### src/rtl/dot_div_if.sv
// Operand/result FIFO bundle for the dot_div stage: two first-word-fallthrough
// operand FIFOs in, one result FIFO out.
interface dot_div_if;
  logic [31:0] num;
  logic        num_empty;
  logic        num_rd_en;
  logic [31:0] den;
  logic        den_empty;
  logic        den_rd_en;
  logic [31:0] out;
  logic        out_hit;
  logic        out_full;
  logic        out_wr_en;

  // Divider side: pops operands, pushes results.
  modport master (
    input  num, num_empty, den, den_empty, out_full,
    output num_rd_en, den_rd_en, out, out_hit, out_wr_en
  );

  // FIFO side: supplies operands, absorbs results.
  modport slave (
    output num, num_empty, den, den_empty, out_full,
    input  num_rd_en, den_rd_en, out, out_hit, out_wr_en
  );
endinterface

### src/rtl/dot_div.sv
// Iterative signed Q-format divider t = num / den, one quotient bit per cycle.
// Define DOT_DIV_SATURATE_EN to clamp out-of-range quotients instead of wrapping.
module dot_div #(
  parameter int Q_BITS = 10
) (
  input logic       clock,
  input logic       reset,
  dot_div_if.master bus
);
  localparam int DW = 32 + Q_BITS;
  localparam int CW = $clog2(DW + 1);

  typedef enum logic [1:0] {IDLE, DIV, WRITE} state_t;

  state_t         state;
  state_t         state_next;
  logic [DW-1:0]  dividend;
  logic [31:0]    divisor;
  logic [32:0]    rem;
  logic [CW-1:0]  count;
  logic           neg;
  logic [31:0]    out_q;
  logic           hit_q;

  logic           pop;
  logic           den_zero;
  logic [32:0]    num_ext;
  logic [32:0]    den_ext;
  logic [32:0]    num_abs;
  logic [32:0]    den_abs;
  logic [32:0]    rem_shift;
  logic [32:0]    rem_diff;
  logic           q_bit;
  logic [DW-1:0]  quot_final;
  logic [DW-1:0]  quot_signed;
  logic [31:0]    result;

  // 33-bit magnitudes so that -2^31 has a representable absolute value.
  assign num_ext  = {bus.num[31], bus.num};
  assign den_ext  = {bus.den[31], bus.den};
  assign num_abs  = bus.num[31] ? (33'd0 - num_ext) : num_ext;
  assign den_abs  = bus.den[31] ? (33'd0 - den_ext) : den_ext;
  assign den_zero = (bus.den == 32'd0);

  // Pops and pushes are held off while reset is asserted.
  assign pop           = (state == IDLE) && !bus.num_empty && !bus.den_empty && reset;
  assign bus.num_rd_en = pop;
  assign bus.den_rd_en = pop;
  assign bus.out_wr_en = (state == WRITE) && !bus.out_full && reset;
  assign bus.out       = out_q;
  assign bus.out_hit   = hit_q;

  // The dividend register doubles as the quotient shift register.
  assign rem_shift  = {rem[31:0], dividend[DW-1]};
  assign rem_diff   = rem_shift - {1'b0, divisor};
  assign q_bit      = (rem_shift >= {1'b0, divisor});
  assign quot_final = {dividend[DW-2:0], q_bit};

  always_comb begin
    quot_signed = neg ? (~quot_final + 1'b1) : quot_final;
    result      = quot_signed[31:0];
`ifdef DOT_DIV_SATURATE_EN
    if (!neg && (quot_final > DW'(32'h7FFF_FFFF)))
      result = 32'h7FFF_FFFF;
    else if (neg && (quot_final > DW'(32'h8000_0000)))
      result = 32'h8000_0000;
`endif
  end

  always_comb begin
    state_next = state;
    case (state)
      IDLE:    if (pop) state_next = den_zero ? WRITE : DIV;
      DIV:     if (count == CW'(1)) state_next = WRITE;
      WRITE:   if (!bus.out_full) state_next = IDLE;
      default: state_next = IDLE;
    endcase
  end

  always_ff @(posedge clock or negedge reset) begin
    if (!reset) begin
      state    <= IDLE;
      dividend <= '0;
      divisor  <= '0;
      rem      <= '0;
      count    <= '0;
      neg      <= 1'b0;
      out_q    <= '0;
      hit_q    <= 1'b0;
    end else begin
      state <= state_next;
      case (state)
        IDLE: begin
          if (pop) begin
            dividend <= {num_abs[31:0], {Q_BITS{1'b0}}};
            divisor  <= den_abs[31:0];
            rem      <= '0;
            neg      <= bus.num[31] ^ bus.den[31];
            count    <= CW'(DW);
            if (den_zero) begin
              out_q <= 32'h7FFF_FFFF;
              hit_q <= 1'b0;
            end
          end
        end
        DIV: begin
          dividend <= quot_final;
          rem      <= q_bit ? rem_diff : rem_shift;
          count    <= count - 1'b1;
          if (count == CW'(1)) begin
            out_q <= result;
            hit_q <= ($signed(result) > 0);
          end
        end
        default: ;
      endcase
    end
  end
endmodule

### src/flat_wrapper.sv
// flat-port wrapper written by rule: the top's interface ports become plain ports
module dot_div_flat 
#(
  parameter int Q_BITS = 10
)
  (clock, reset, bus_num, bus_num_empty, bus_den, bus_den_empty, bus_out_full, bus_num_rd_en, bus_den_rd_en, bus_out, bus_out_hit, bus_out_wr_en);
  dot_div_if bus_i ();
  input logic clock;
  input logic reset;
  input wire logic [$bits(bus_i.num)-1:0] bus_num;
  input wire logic [$bits(bus_i.num_empty)-1:0] bus_num_empty;
  input wire logic [$bits(bus_i.den)-1:0] bus_den;
  input wire logic [$bits(bus_i.den_empty)-1:0] bus_den_empty;
  input wire logic [$bits(bus_i.out_full)-1:0] bus_out_full;
  output wire logic [$bits(bus_i.num_rd_en)-1:0] bus_num_rd_en;
  output wire logic [$bits(bus_i.den_rd_en)-1:0] bus_den_rd_en;
  output wire logic [$bits(bus_i.out)-1:0] bus_out;
  output wire logic [$bits(bus_i.out_hit)-1:0] bus_out_hit;
  output wire logic [$bits(bus_i.out_wr_en)-1:0] bus_out_wr_en;
  assign bus_i.num = bus_num;
  assign bus_i.num_empty = bus_num_empty;
  assign bus_i.den = bus_den;
  assign bus_i.den_empty = bus_den_empty;
  assign bus_i.out_full = bus_out_full;
  assign bus_num_rd_en = bus_i.num_rd_en;
  assign bus_den_rd_en = bus_i.den_rd_en;
  assign bus_out = bus_i.out;
  assign bus_out_hit = bus_i.out_hit;
  assign bus_out_wr_en = bus_i.out_wr_en;
  dot_div #(.Q_BITS(Q_BITS)) u_core (.clock(clock), .reset(reset), .bus(bus_i));
endmodule
### config.mk
export PLATFORM = ihp-sg13g2
export DESIGN_NAME = dot_div_flat
export DESIGN_NICKNAME = d
export VERILOG_FILES = /design/src/rtl/dot_div_if.sv /design/src/rtl/dot_div.sv /design/src/flat_wrapper.sv
export SDC_FILE = /design/constraint.sdc
export NUM_CORES = 1
export LEC_CHECK = 0
export CAP_MARGIN = 20
export CELL_PAD_IN_SITES_DETAIL_PLACEMENT = 1
export CELL_PAD_IN_SITES_GLOBAL_PLACEMENT = 2
export CORE_MARGIN = 35
export CORE_UTILIZATION = 37
export CTS_CLUSTER_SIZE = 6
export DETAILED_ROUTE_END_ITERATION = 7
export DONT_BUFFER_PORTS = 1
export PLACE_DENSITY = 0.8
export RECOVER_POWER = 25
export SLEW_MARGIN = 40
export SYNTH_ARGS = -nofsm -noshare
export SYNTH_HDL_FRONTEND = slang
export SYNTH_SLANG_ARGS = --single-unit
### constraint.sdc
create_clock -name clock -period 1.9 [get_ports clock]
set_input_delay 0.19 -clock clock [delete_from_list [all_inputs] [get_ports clock]]
set_output_delay 0.19 -clock clock [all_outputs]
set_load 0.02 [all_outputs]
==> results of run 1 <==
==> metal layers <==
layer | vias to the layer above | routed length (um)
Metal5 | - | 0
Metal4 | 0 | 941
Metal2 | 5089 | 27600
Metal3 | 153 | 21600
Metal1 | 5477 | -
==> layout make-up <==
class                      count  area, um^2  share of cell area, %
inverter                      82         448                   1.89
clock inverter                12        65.3                  0.276
multi-input combinational   1024       10800                   45.8
clock buffer                  49        1500                   6.35
timing repair buffer         358        3540                   15.0
sequential                   148        7260                   30.7
==> logic make-up after synthesis <==
kind of cell              Yosys count  share of synthesized area (%)
AOI/OAI and AO/OA                 307                           16.1
xor gates and xnor gates          117                           8.84
and+or+nand+nor                   588                           28.4
buffers and inverters             209                           7.83
DFF                               148                           37.7
muxes                              12                           1.13
==> power by group through the flow <==
stage	registers [mW]	clock network (mW)	logic, mW
detailed placement	7.66	0	8.60
global placement	7.64	0	8.27
floorplan	7.10	0	6.32
finish	7.63	3.66	9.96
global route	7.83	3.86	10.9
CTS	7.66	3.69	9.07
==> state kept, by name (all words and copies together), names as in the netlist <==
register	cells
u_core.rem	32
u_core.state	2
u_core.neg	1
u_core.bus.out_hit	1
u_core.count	6
u_core.dividend	42
u_core.bus.out	32
u_core.divisor	32
==> final timing paths <==
check / from / end / slack, ns / cells after the start
max: u_core.divisor[13] / u_core.bus.out[21] / -0.06 / 14
min: reset / u_core.dividend[4] / -0.04 / 0
max reg2reg: u_core.divisor[13] / u_core.bus.out[21] / -0.06 / 14
min reg2reg: u_core.divisor[31] / u_core.divisor[31] / 0.30 / 2
max in group asynchronous: reset / u_core.rem[7] / 1.76 / 0
min in group clock: bus_den[31] / u_core.divisor[8] / 0.02 / 3
==> stage by stage <==
step / total power, mW / std cells / setup TNS, ns
finish: 21.2 / 1673 / -0.663
detailed placement: 16.3 / 1533 / -6.86
CTS: 20.4 / 1656 / -0.415
floorplan: 13.4 / 1381 / -0.599
global placement: 15.9 / 1533 / -3.27
global route: 22.6 / 1673 / -7.51
==> synth_stat cells, drive strengths merged <==
library cell	instances	area (um^2)
or3	12	154
or2	18	167
nand2	131	951
nor2b	39	361
inv	82	446
buf	127	1060
mux2	12	218
nand2b	43	390
a21oi	74	677
o21ai	134	1220
nor4	51	697
xor2	58	842
dfrbpq	148	7250
nand4	18	196
and3	6	76.2
and4	11	160
or4	19	278
a221oi	28	406
a21o	16	203
xnor2	59	856
a22oi	55	597
nand3	52	472
nor3	67	615
and2	12	109
nand3b	6	76.2
nor2	103	748
==> timing repair <==
| action | in CTS | in global routing |
|---|---|---|
| pin swaps | 33 | 56 |
| setup endpoints to repair | 63 | 68 |
| hold buffers | 48 | 4 |
| setup buffers | 14 | 14 |
| endpoints found under the hold margin | 47 | 4 |
| gates resized for setup | 38 | 58 |
==> results.json, run 1 <==
{
  "status": "finished with violations",
  "violations": "hold timing, fanout limit, setup timing",
  "firstDrtPassIters": 4,
  "busiest_layer": "Metal2",
  "taps": 0,
  "core_um2": 50700,
  "cpMaxStageDelayCell": "a21o_2",
  "drc": 0,
  "tightest_slew_ns": 0.287,
  "synth-seq-cells": 148,
  "placed_area_um2": 20400,
  "pwr-share-comb_pct": 46.9,
  "clk_pin_slew_ns": 0.03,
  "cts.sinks": 148,
  "drv_fanout": 1,
  "die_x_um": 298,
  "final_nets": 1732,
  "globalRoute.totalOverflow": 0,
  "syn2layout_area_growth_pct": 23.1,
  "p_int_mw": 13.7,
  "hp-class": "primary input to asynchronous set/reset pin",
  "drive_gt1_share_pct": 12.1,
  "period_needed_ns": 1.96,
  "grt_use_total_pct": 7.16,
  "max_slew_margin_pct": 88.5,
  "io_buffer_count": 0,
  "mostFrequentLayoutCell": "buf_1",
  "rows": 59,
  "ant_nets": 0,
  "rsz0062_at_grt": "yes",
  "final_area_um2": 23700,
  "synth_area_um2": 19200,
  "grt_pass1_wl_um": 76600,
  "synth_nets": 1450,
  "worstSetupPathType": "flip-flop to flip-flop",
  "die_area_um2": 88800,
  "timing.fmax_mhz": 509,
  "synth_cell_types": 36,
  "cts_tree": "built",
  "crit_buf_inv": 4,
  "power_density_nw_per_um2": 898,
  "post-place-ws_ns": -0.162,
  "drt-vias-per-instance": 6.41,
  "crit_path_end_kind": "flip-flop",
  "final_max_slew_viol_count": 0,
  "finalCritPeriodShare_pct": 103,
  "cts_buffer_depth": 3,
  "grt_start_max_net_pins": 150,
  "wl_um": 50200,
  "use_metal3_pct": 11.4,
  "grt_pass1_vias": 11200,
  "die_h_um": 298,
  "initial_core_util_pct": 37.9,
  "drt_iter0_drc": 520,
  "antenna_cells": 0,
  "cpPeakStageDelay_ns": 0.22,
  "p_switching_mw": 7.59,
  "cellLeakagePower_nw": 1680,
  "dr_total_vias": 10700,
  "clkPwrFrac_pct": 17.2,
  "cts_inserted_buffers": 49,
  "setup_viol": 27,
  "wire_per_inst_um": 30.0,
  "use_metal4_pct": 0.0851,
  "cap_violations": 0,
  "ys_warn_count": 1,
  "io_pins": 105,
  "fin_util_pct": 46.6,
  "p_seq_share_pct": 35.9,
  "worstPathArrival_ns": 2.21,
  "peakVddDrop_v": 0.0216,
  "cp_cell_sequence": "xnor2_1 > nand4_1 > buf_2 > nor4_2 > o21ai_1 > buf_2 > nand3_1 > a21oi_2 > a21o_2 > buf_8 > and2_2 > buf_8 > and4_1 > nor4_2",
  "hold_viol_final": 40,
  "post-dp-hpwl_um": 37400,
  "use_metal2_pct": 17.8,
  "startpoint_type": "flip-flop",
  "clk_latency_ns": 0.39,
  "path_delay_family": "simple AND/OR/NAND/NOR gates",
  "postSynthAreaPerCell_um2": 13.9,
  "finalWeightedCongestion": 0.500,
  "ys_seq_area_share_pct": 37.7,
  "path_max_fanout": 8,
  "final_cell_mix": "buf_1, dfrbpq_1, o21ai_1",
  "critical_path_required_ns": 2.14,
  "n_fill_cell": 3589,
  "finClkSkew_ns": 0.0228,
  "cts_root_buf": "buf_8",
  "htreeDepth": 5,
  "swShare_pct": 35.7,
  "antenna_found_initial": 0,
  "whs_ns": -0.0417,
  "fin_ws_ns": -0.0636,
  "synthesis.instances": 1381
}
Power figures use the tool's default switching activity.
==> run 2, diff against run 1 <==
--- a/config.mk
+++ b/config.mk
@@ -6,10 +6,10 @@
 export NUM_CORES = 1
 export LEC_CHECK = 0
 export CAP_MARGIN = 20
-export CELL_PAD_IN_SITES_DETAIL_PLACEMENT = 1
-export CELL_PAD_IN_SITES_GLOBAL_PLACEMENT = 2
+export CELL_PAD_IN_SITES_DETAIL_PLACEMENT = 0
+export CELL_PAD_IN_SITES_GLOBAL_PLACEMENT = 1
 export CORE_MARGIN = 35
-export CORE_UTILIZATION = 37
+export CORE_UTILIZATION = 45
 export CTS_CLUSTER_SIZE = 6
 export DETAILED_ROUTE_END_ITERATION = 7
 export DONT_BUFFER_PORTS = 1
==> results.json, run 2 (synthesis results as in run 1) <==
{
  "drt_iter0_drc": 555,
  "startpoint_type": "flip-flop",
  "wl_um": 45500,
  "initial_core_util_pct": 46.5,
  "final_area_um2": 23600,
  "drive_gt1_share_pct": 12.9,
  "fin_ws_ns": -0.0672,
  "cellLeakagePower_nw": 1260,
  "worstSetupPathType": "flip-flop to flip-flop",
  "worstPathArrival_ns": 2.21,
  "globalRoute.totalOverflow": 0,
  "cts_tree": "built",
  "antenna_cells": 0,
  "final_nets": 1704,
  "cpMaxStageDelayCell": "dfrbpq_2",
  "tightest_slew_ns": 0.344,
  "clk_latency_ns": 0.38,
  "io_buffer_count": 0,
  "hold_viol_final": 45,
  "drv_fanout": 1,
  "critical_path_required_ns": 2.15,
  "finalWeightedCongestion": 0.517,
  "final_cell_mix": "buf_1, dfrbpq_1, o21ai_1",
  "pwr-share-comb_pct": 47.0,
  "grt_use_total_pct": 7.50,
  "clk_pin_slew_ns": 0.02,
  "setup-tns-final_ns": -0.662,
  "clkPwrFrac_pct": 17.1,
  "hp-class": "primary input to asynchronous set/reset pin",
  "rr_worst_depth": 14,
  "rsz0062_at_grt": "yes",
  "ff2ff_setup_slack_ns": -0.07,
  "n_fill_cell": 2257,
  "path_delay_family": "simple AND/OR/NAND/NOR gates",
  "multi_input_area_um2": 10900,
  "io_pins": 105,
  "instances_no_fill": 1645,
  "regMostFlops": "u_core.dividend",
  "final_max_slew_viol_count": 0,
  "dr_total_vias": 10600,
  "setup_viol": 19,
  "largest_reg_flops": 42,
  "finClkSkew_ns": 0.0188,
  "placed_area_um2": 20300,
  "wire_per_inst_um": 27.6,
  "total_power_mw": 21.3,
  "die_x_um": 277,
  "cts.sinks": 148,
  "peakVddDrop_v": 0.0218,
  "cpPeakStageDelay_ns": 0.19,
  "period_needed_ns": 1.97,
  "mostFrequentLayoutCell": "buf_1",
  "p_switching_mw": 7.32,
  "power_density_nw_per_um2": 900,
  "grt_pass1_vias": 10400,
  "cts_buffer_depth": 3,
  "finalCritPeriodShare_pct": 104,
  "violations": "hold timing, fanout limit, setup timing",
  "status": "finished with violations",
  "taps": 0,
  "swShare_pct": 34.4,
  "ff_latch_area_um2": 7270,
  "fin_util_pct": 57.2,
  "worstReg2RegEnd": "u_core.bus.out[6]",
  "post-dp-hpwl_um": 33700,
  "p_seq_share_pct": 35.9,
  "crit_buf_inv": 4,
  "ant_nets": 0,
  "timing.fmax_mhz": 508,
  "cts_root_buf": "buf_8",
  "cap_violations": 0,
  "syn2layout_area_growth_pct": 23.0,
  "crit_path_end_kind": "flip-flop",
  "p_int_mw": 14.0,
  "max_slew_margin_pct": 86.3,
  "cp_cell_sequence": "xnor2_1 > nand4_1 > buf_2 > nor4_2 > o21ai_1 > nand3_1 > a21oi_2 > a21o_2 > buf_8 > buf_2 > buf_8 > nand3_1 > mux2_1 > nor3_1",
  "timing.rr.start": "u_core.divisor[13]",
  "cts_inserted_buffers": 49,
  "path_max_fanout": 5,
  "grt_pass1_wl_um": 68800,
  "die_h_um": 277,
  "firstDrtPassIters": 5,
  "htreeDepth": 5,
  "drc": 0,
  "die_area_um2": 76500,
  "grt_start_max_net_pins": 150,
  "drt-vias-per-instance": 6.42,
  "place_inst": 1503,
  "antenna_found_initial": 0,
  "rows": 53,
  "core_um2": 41400,
  "whs_ns": -0.0492
}
run 2: area by class of cell:
class / count / area share (%)
clock buffer: 49 / 6.36
multi-input combinational: 1024 / 46.0
timing repair buffer: 330 / 14.7
inverter: 82 / 1.90
clock inverter: 12 / 0.276
sequential: 148 / 30.8
run 2: through the flow:
stage / setup WS, ns / hold WS (ns)
final: -0.0672 / -0.0492
after global routing: -0.150 / 0.00283
after CTS: -0.0225 / 0.00221
after detailed placement: -0.203 / 0.296
after global placement: -0.129 / 0.285
after floorplan: -0.0567 / 0.273
run 2: repair_timing:
action / in CTS / in global routing
resized for setup: 18 / 89
endpoints found under the hold margin: 49 / 1
pin swaps: 10 / 66
setup buffers: 8 / 26
hold buffers: 47 / 1
endpoints found under the setup margin: 50 / 66
run 2: worst reg2reg max path, delay by kind of cell, from the launching register on:
kind            cells  stage delay, ns
xor+xnor            1            0.11
buf+inv             4            0.39
mux                 1            0.18
simple gates        5            0.58
compound gates      3            0.39
flops               1            0.19
run 2: worst max path at each step:
stage	from	to	slack, ns	depth (start not counted)
5_1_grt	u_core.rem[11]	u_core.bus.out[21]	-0.15	14
6_report	u_core.divisor[13]	u_core.bus.out[6]	-0.07	14
3_3_place_gp	bus_den[2]	u_core.bus.out[8]	-0.13	12
2_1_floorplan	bus_num[0]	u_core.dividend[40]	-0.06	12
4_1_cts	u_core.dividend[41]	u_core.bus.out[28]	-0.02	14
3_5_place_dp	bus_den[2]	u_core.bus.out[28]	-0.20	12
run 2: power groups by stage:
stage / logic (mW) / clock network, mW / registers [mW]
after floorplan: 6.32 / 0 / 7.10
after global placement: 8.21 / 0 / 7.65
after detailed placement: 8.35 / 0 / 7.66
after CTS: 8.64 / 3.66 / 7.65
after global routing: 11.0 / 3.81 / 7.83
final: 10.0 / 3.63 / 7.65
run 2: routing by layer:
metal   vias to the layer above  wire, um  track usage (%)
Metal5                        -        18                0
Metal2                     4868     23800             18.2
Metal1                     5428         -                -
Metal4                        2      1370           0.0111
Metal3                      259     20300             12.4
==> run 3, diff against run 2 <==
--- a/config.mk
+++ b/config.mk
@@ -13,7 +13,7 @@
 export CTS_CLUSTER_SIZE = 6
 export DETAILED_ROUTE_END_ITERATION = 7
 export DONT_BUFFER_PORTS = 1
-export PLACE_DENSITY = 0.8
+export PLACE_DENSITY = 0.75
 export RECOVER_POWER = 25
 export SLEW_MARGIN = 40
 export SYNTH_ARGS = -nofsm -noshare
==> results.json, run 3 (synthesis results as in run 1) <==
{
  "regMostFlops": "u_core.dividend",
  "drt-vias-per-instance": 6.48,
  "cts_buffer_depth": 3,
  "crit_path_end_kind": "flip-flop",
  "antenna_cells": 0,
  "clk_pin_slew_ns": 0.03,
  "die_h_um": 277,
  "grt_pass1_wl_um": 69700,
  "wl_metal2_um": 24200,
  "final_nets": 1707,
  "final_cell_mix": "buf_1, dfrbpq_1, o21ai_1",
  "placed_area_um2": 20400,
  "firstDrtPassIters": 4,
  "drt_iter0_drc": 637,
  "final_area_um2": 23500,
  "syn2layout_area_growth_pct": 22.0,
  "metal4_length_um": 1270,
  "final_max_slew_viol_count": 0,
  "post-dp-hpwl_um": 33600,
  "violations": "hold timing, fanout limit, setup timing",
  "dr_total_vias": 10700,
  "startpoint_type": "flip-flop",
  "htreeDepth": 5,
  "timing.fmax_mhz": 499,
  "status": "finished with violations",
  "cts_tree": "built",
  "cellLeakagePower_nw": 1280,
  "grt_pass1_vias": 10300,
  "rows": 53,
  "critical_path_required_ns": 2.13,
  "ant_nets": 0,
  "worstSetupPathType": "flip-flop to flip-flop",
  "hold_viol_final": 67,
  "drv_fanout": 1,
  "die_area_um2": 76500,
  "power_density_nw_per_um2": 891,
  "tightest_slew_ns": 0.329,
  "cts_inserted_buffers": 49,
  "io_pins": 105,
  "wl_um": 45700,
  "finClkSkew_ns": 0.00731,
  "io_buffer_count": 0,
  "cts_root_buf": "buf_8",
  "drive_gt1_share_pct": 10.7,
  "max_slew_margin_pct": 86.9,
  "rsz0062_at_grt": "yes",
  "finalWeightedCongestion": 0.499,
  "instances_no_fill": 1648,
  "period_needed_ns": 2.01,
  "place_inst": 1522,
  "drc": 0,
  "finalCritPeriodShare_pct": 106,
  "globalRoute.totalOverflow": 0,
  "setup_viol": 56,
  "whs_ns": -0.0510,
  "worstPathArrival_ns": 2.24,
  "largest_reg_flops": 42,
  "cts.sinks": 148,
  "fin_util_pct": 56.7,
  "mostFrequentLayoutCell": "buf_1",
  "grt_use_total_pct": 7.58,
  "cap_violations": 0,
  "path_max_fanout": 5,
  "wire_per_inst_um": 27.7,
  "taps": 0,
  "grt_start_max_net_pins": 150,
  "total_power_mw": 20.9,
  "core_um2": 41400,
  "antenna_found_initial": 0,
  "initial_core_util_pct": 46.5,
  "hp-class": "primary input to asynchronous set/reset pin",
  "peakVddDrop_v": 0.0192,
  "dr_wl_metal3_um": 20200,
  "clk_latency_ns": 0.37,
  "fin_ws_ns": -0.105,
  "die_x_um": 277
}
run 3: changes by cell type in the layout (fill, tap and decap cells not counted), sizes merged:
cell and change:
dlygate4sd3 +2, buf +1
run 3: repair_timing:
| action | CTS | global route |
|---|---|---|
| setup buffers | 3 | 12 |
| hold buffers | 50 | 0 |
| endpoints found under the hold margin | 52 | 0 |
| endpoints found under the setup margin | 61 | 63 |
| resized for setup | 7 | 73 |
| pin swaps | 3 | 51 |
run 3: per-stage QoR:
stage	setup slack, ns	TNS, ns
after CTS	-0.0456	-0.363
after detailed placement	-0.169	-6.37
after global placement	-0.170	-4.29
after global routing	-0.274	-13.08
after floorplan	-0.0567	-0.599
final	-0.105	-2.09
run 3: final timing paths:
| path | start | endpoint | slack (ns) | cells past startpoint |
|---|---|---|---|---|
| max reg2reg | u_core.dividend[41] | u_core.bus.out[10] | -0.11 | 12 |
| min | reset | u_core.bus.out[9] | -0.05 | 0 |
| min reg2reg | u_core.divisor[31] | u_core.divisor[31] | 0.31 | 2 |
| max | u_core.dividend[41] | u_core.bus.out[10] | -0.11 | 12 |
| min in group clock | bus_num[31] | u_core.neg | 0 | 3 |
| max in group asynchronous | reset | u_core.dividend[35] | 1.84 | 0 |
run 3: per-layer routing:
metal   GRT usage, %  vias to the layer above  share of wire [%]
Metal5             0                        -                  0
Metal4        0.0774                        0                2.8
Metal3          12.2                      256                 44
Metal2          18.7                     4983                 53
Metal1             -                     5439                  -
run 3: layout make-up:
class	count	area, um^2
clock buffer	49	1500
clock inverter	12	65.3
fill	2246	17900
inverter	82	446
multi-input combinational	1024	10800
sequential	148	7270
timing repair buffer	333	3410
run 3: critical path, cell delays in order (launching register included):
cell and delay [ns]:
dfrbpq_2 0.19, nand2b_1 0.10, a221oi_1 0.25, nor4_2 0.10
o21ai_1 0.17, nand3_1 0.16, a21oi_2 0.12, a21o_2 0.20
buf_8 0.11, nand3b_1 0.10, buf_4 0.11, mux2_1 0.13
nor4_2 0.12
run 3: where the power goes:
group	switching (mW)	internal [mW]
logic	4.90	4.75
clock network	1.14	2.51
registers	1.12	6.47
total	7.17	13.7
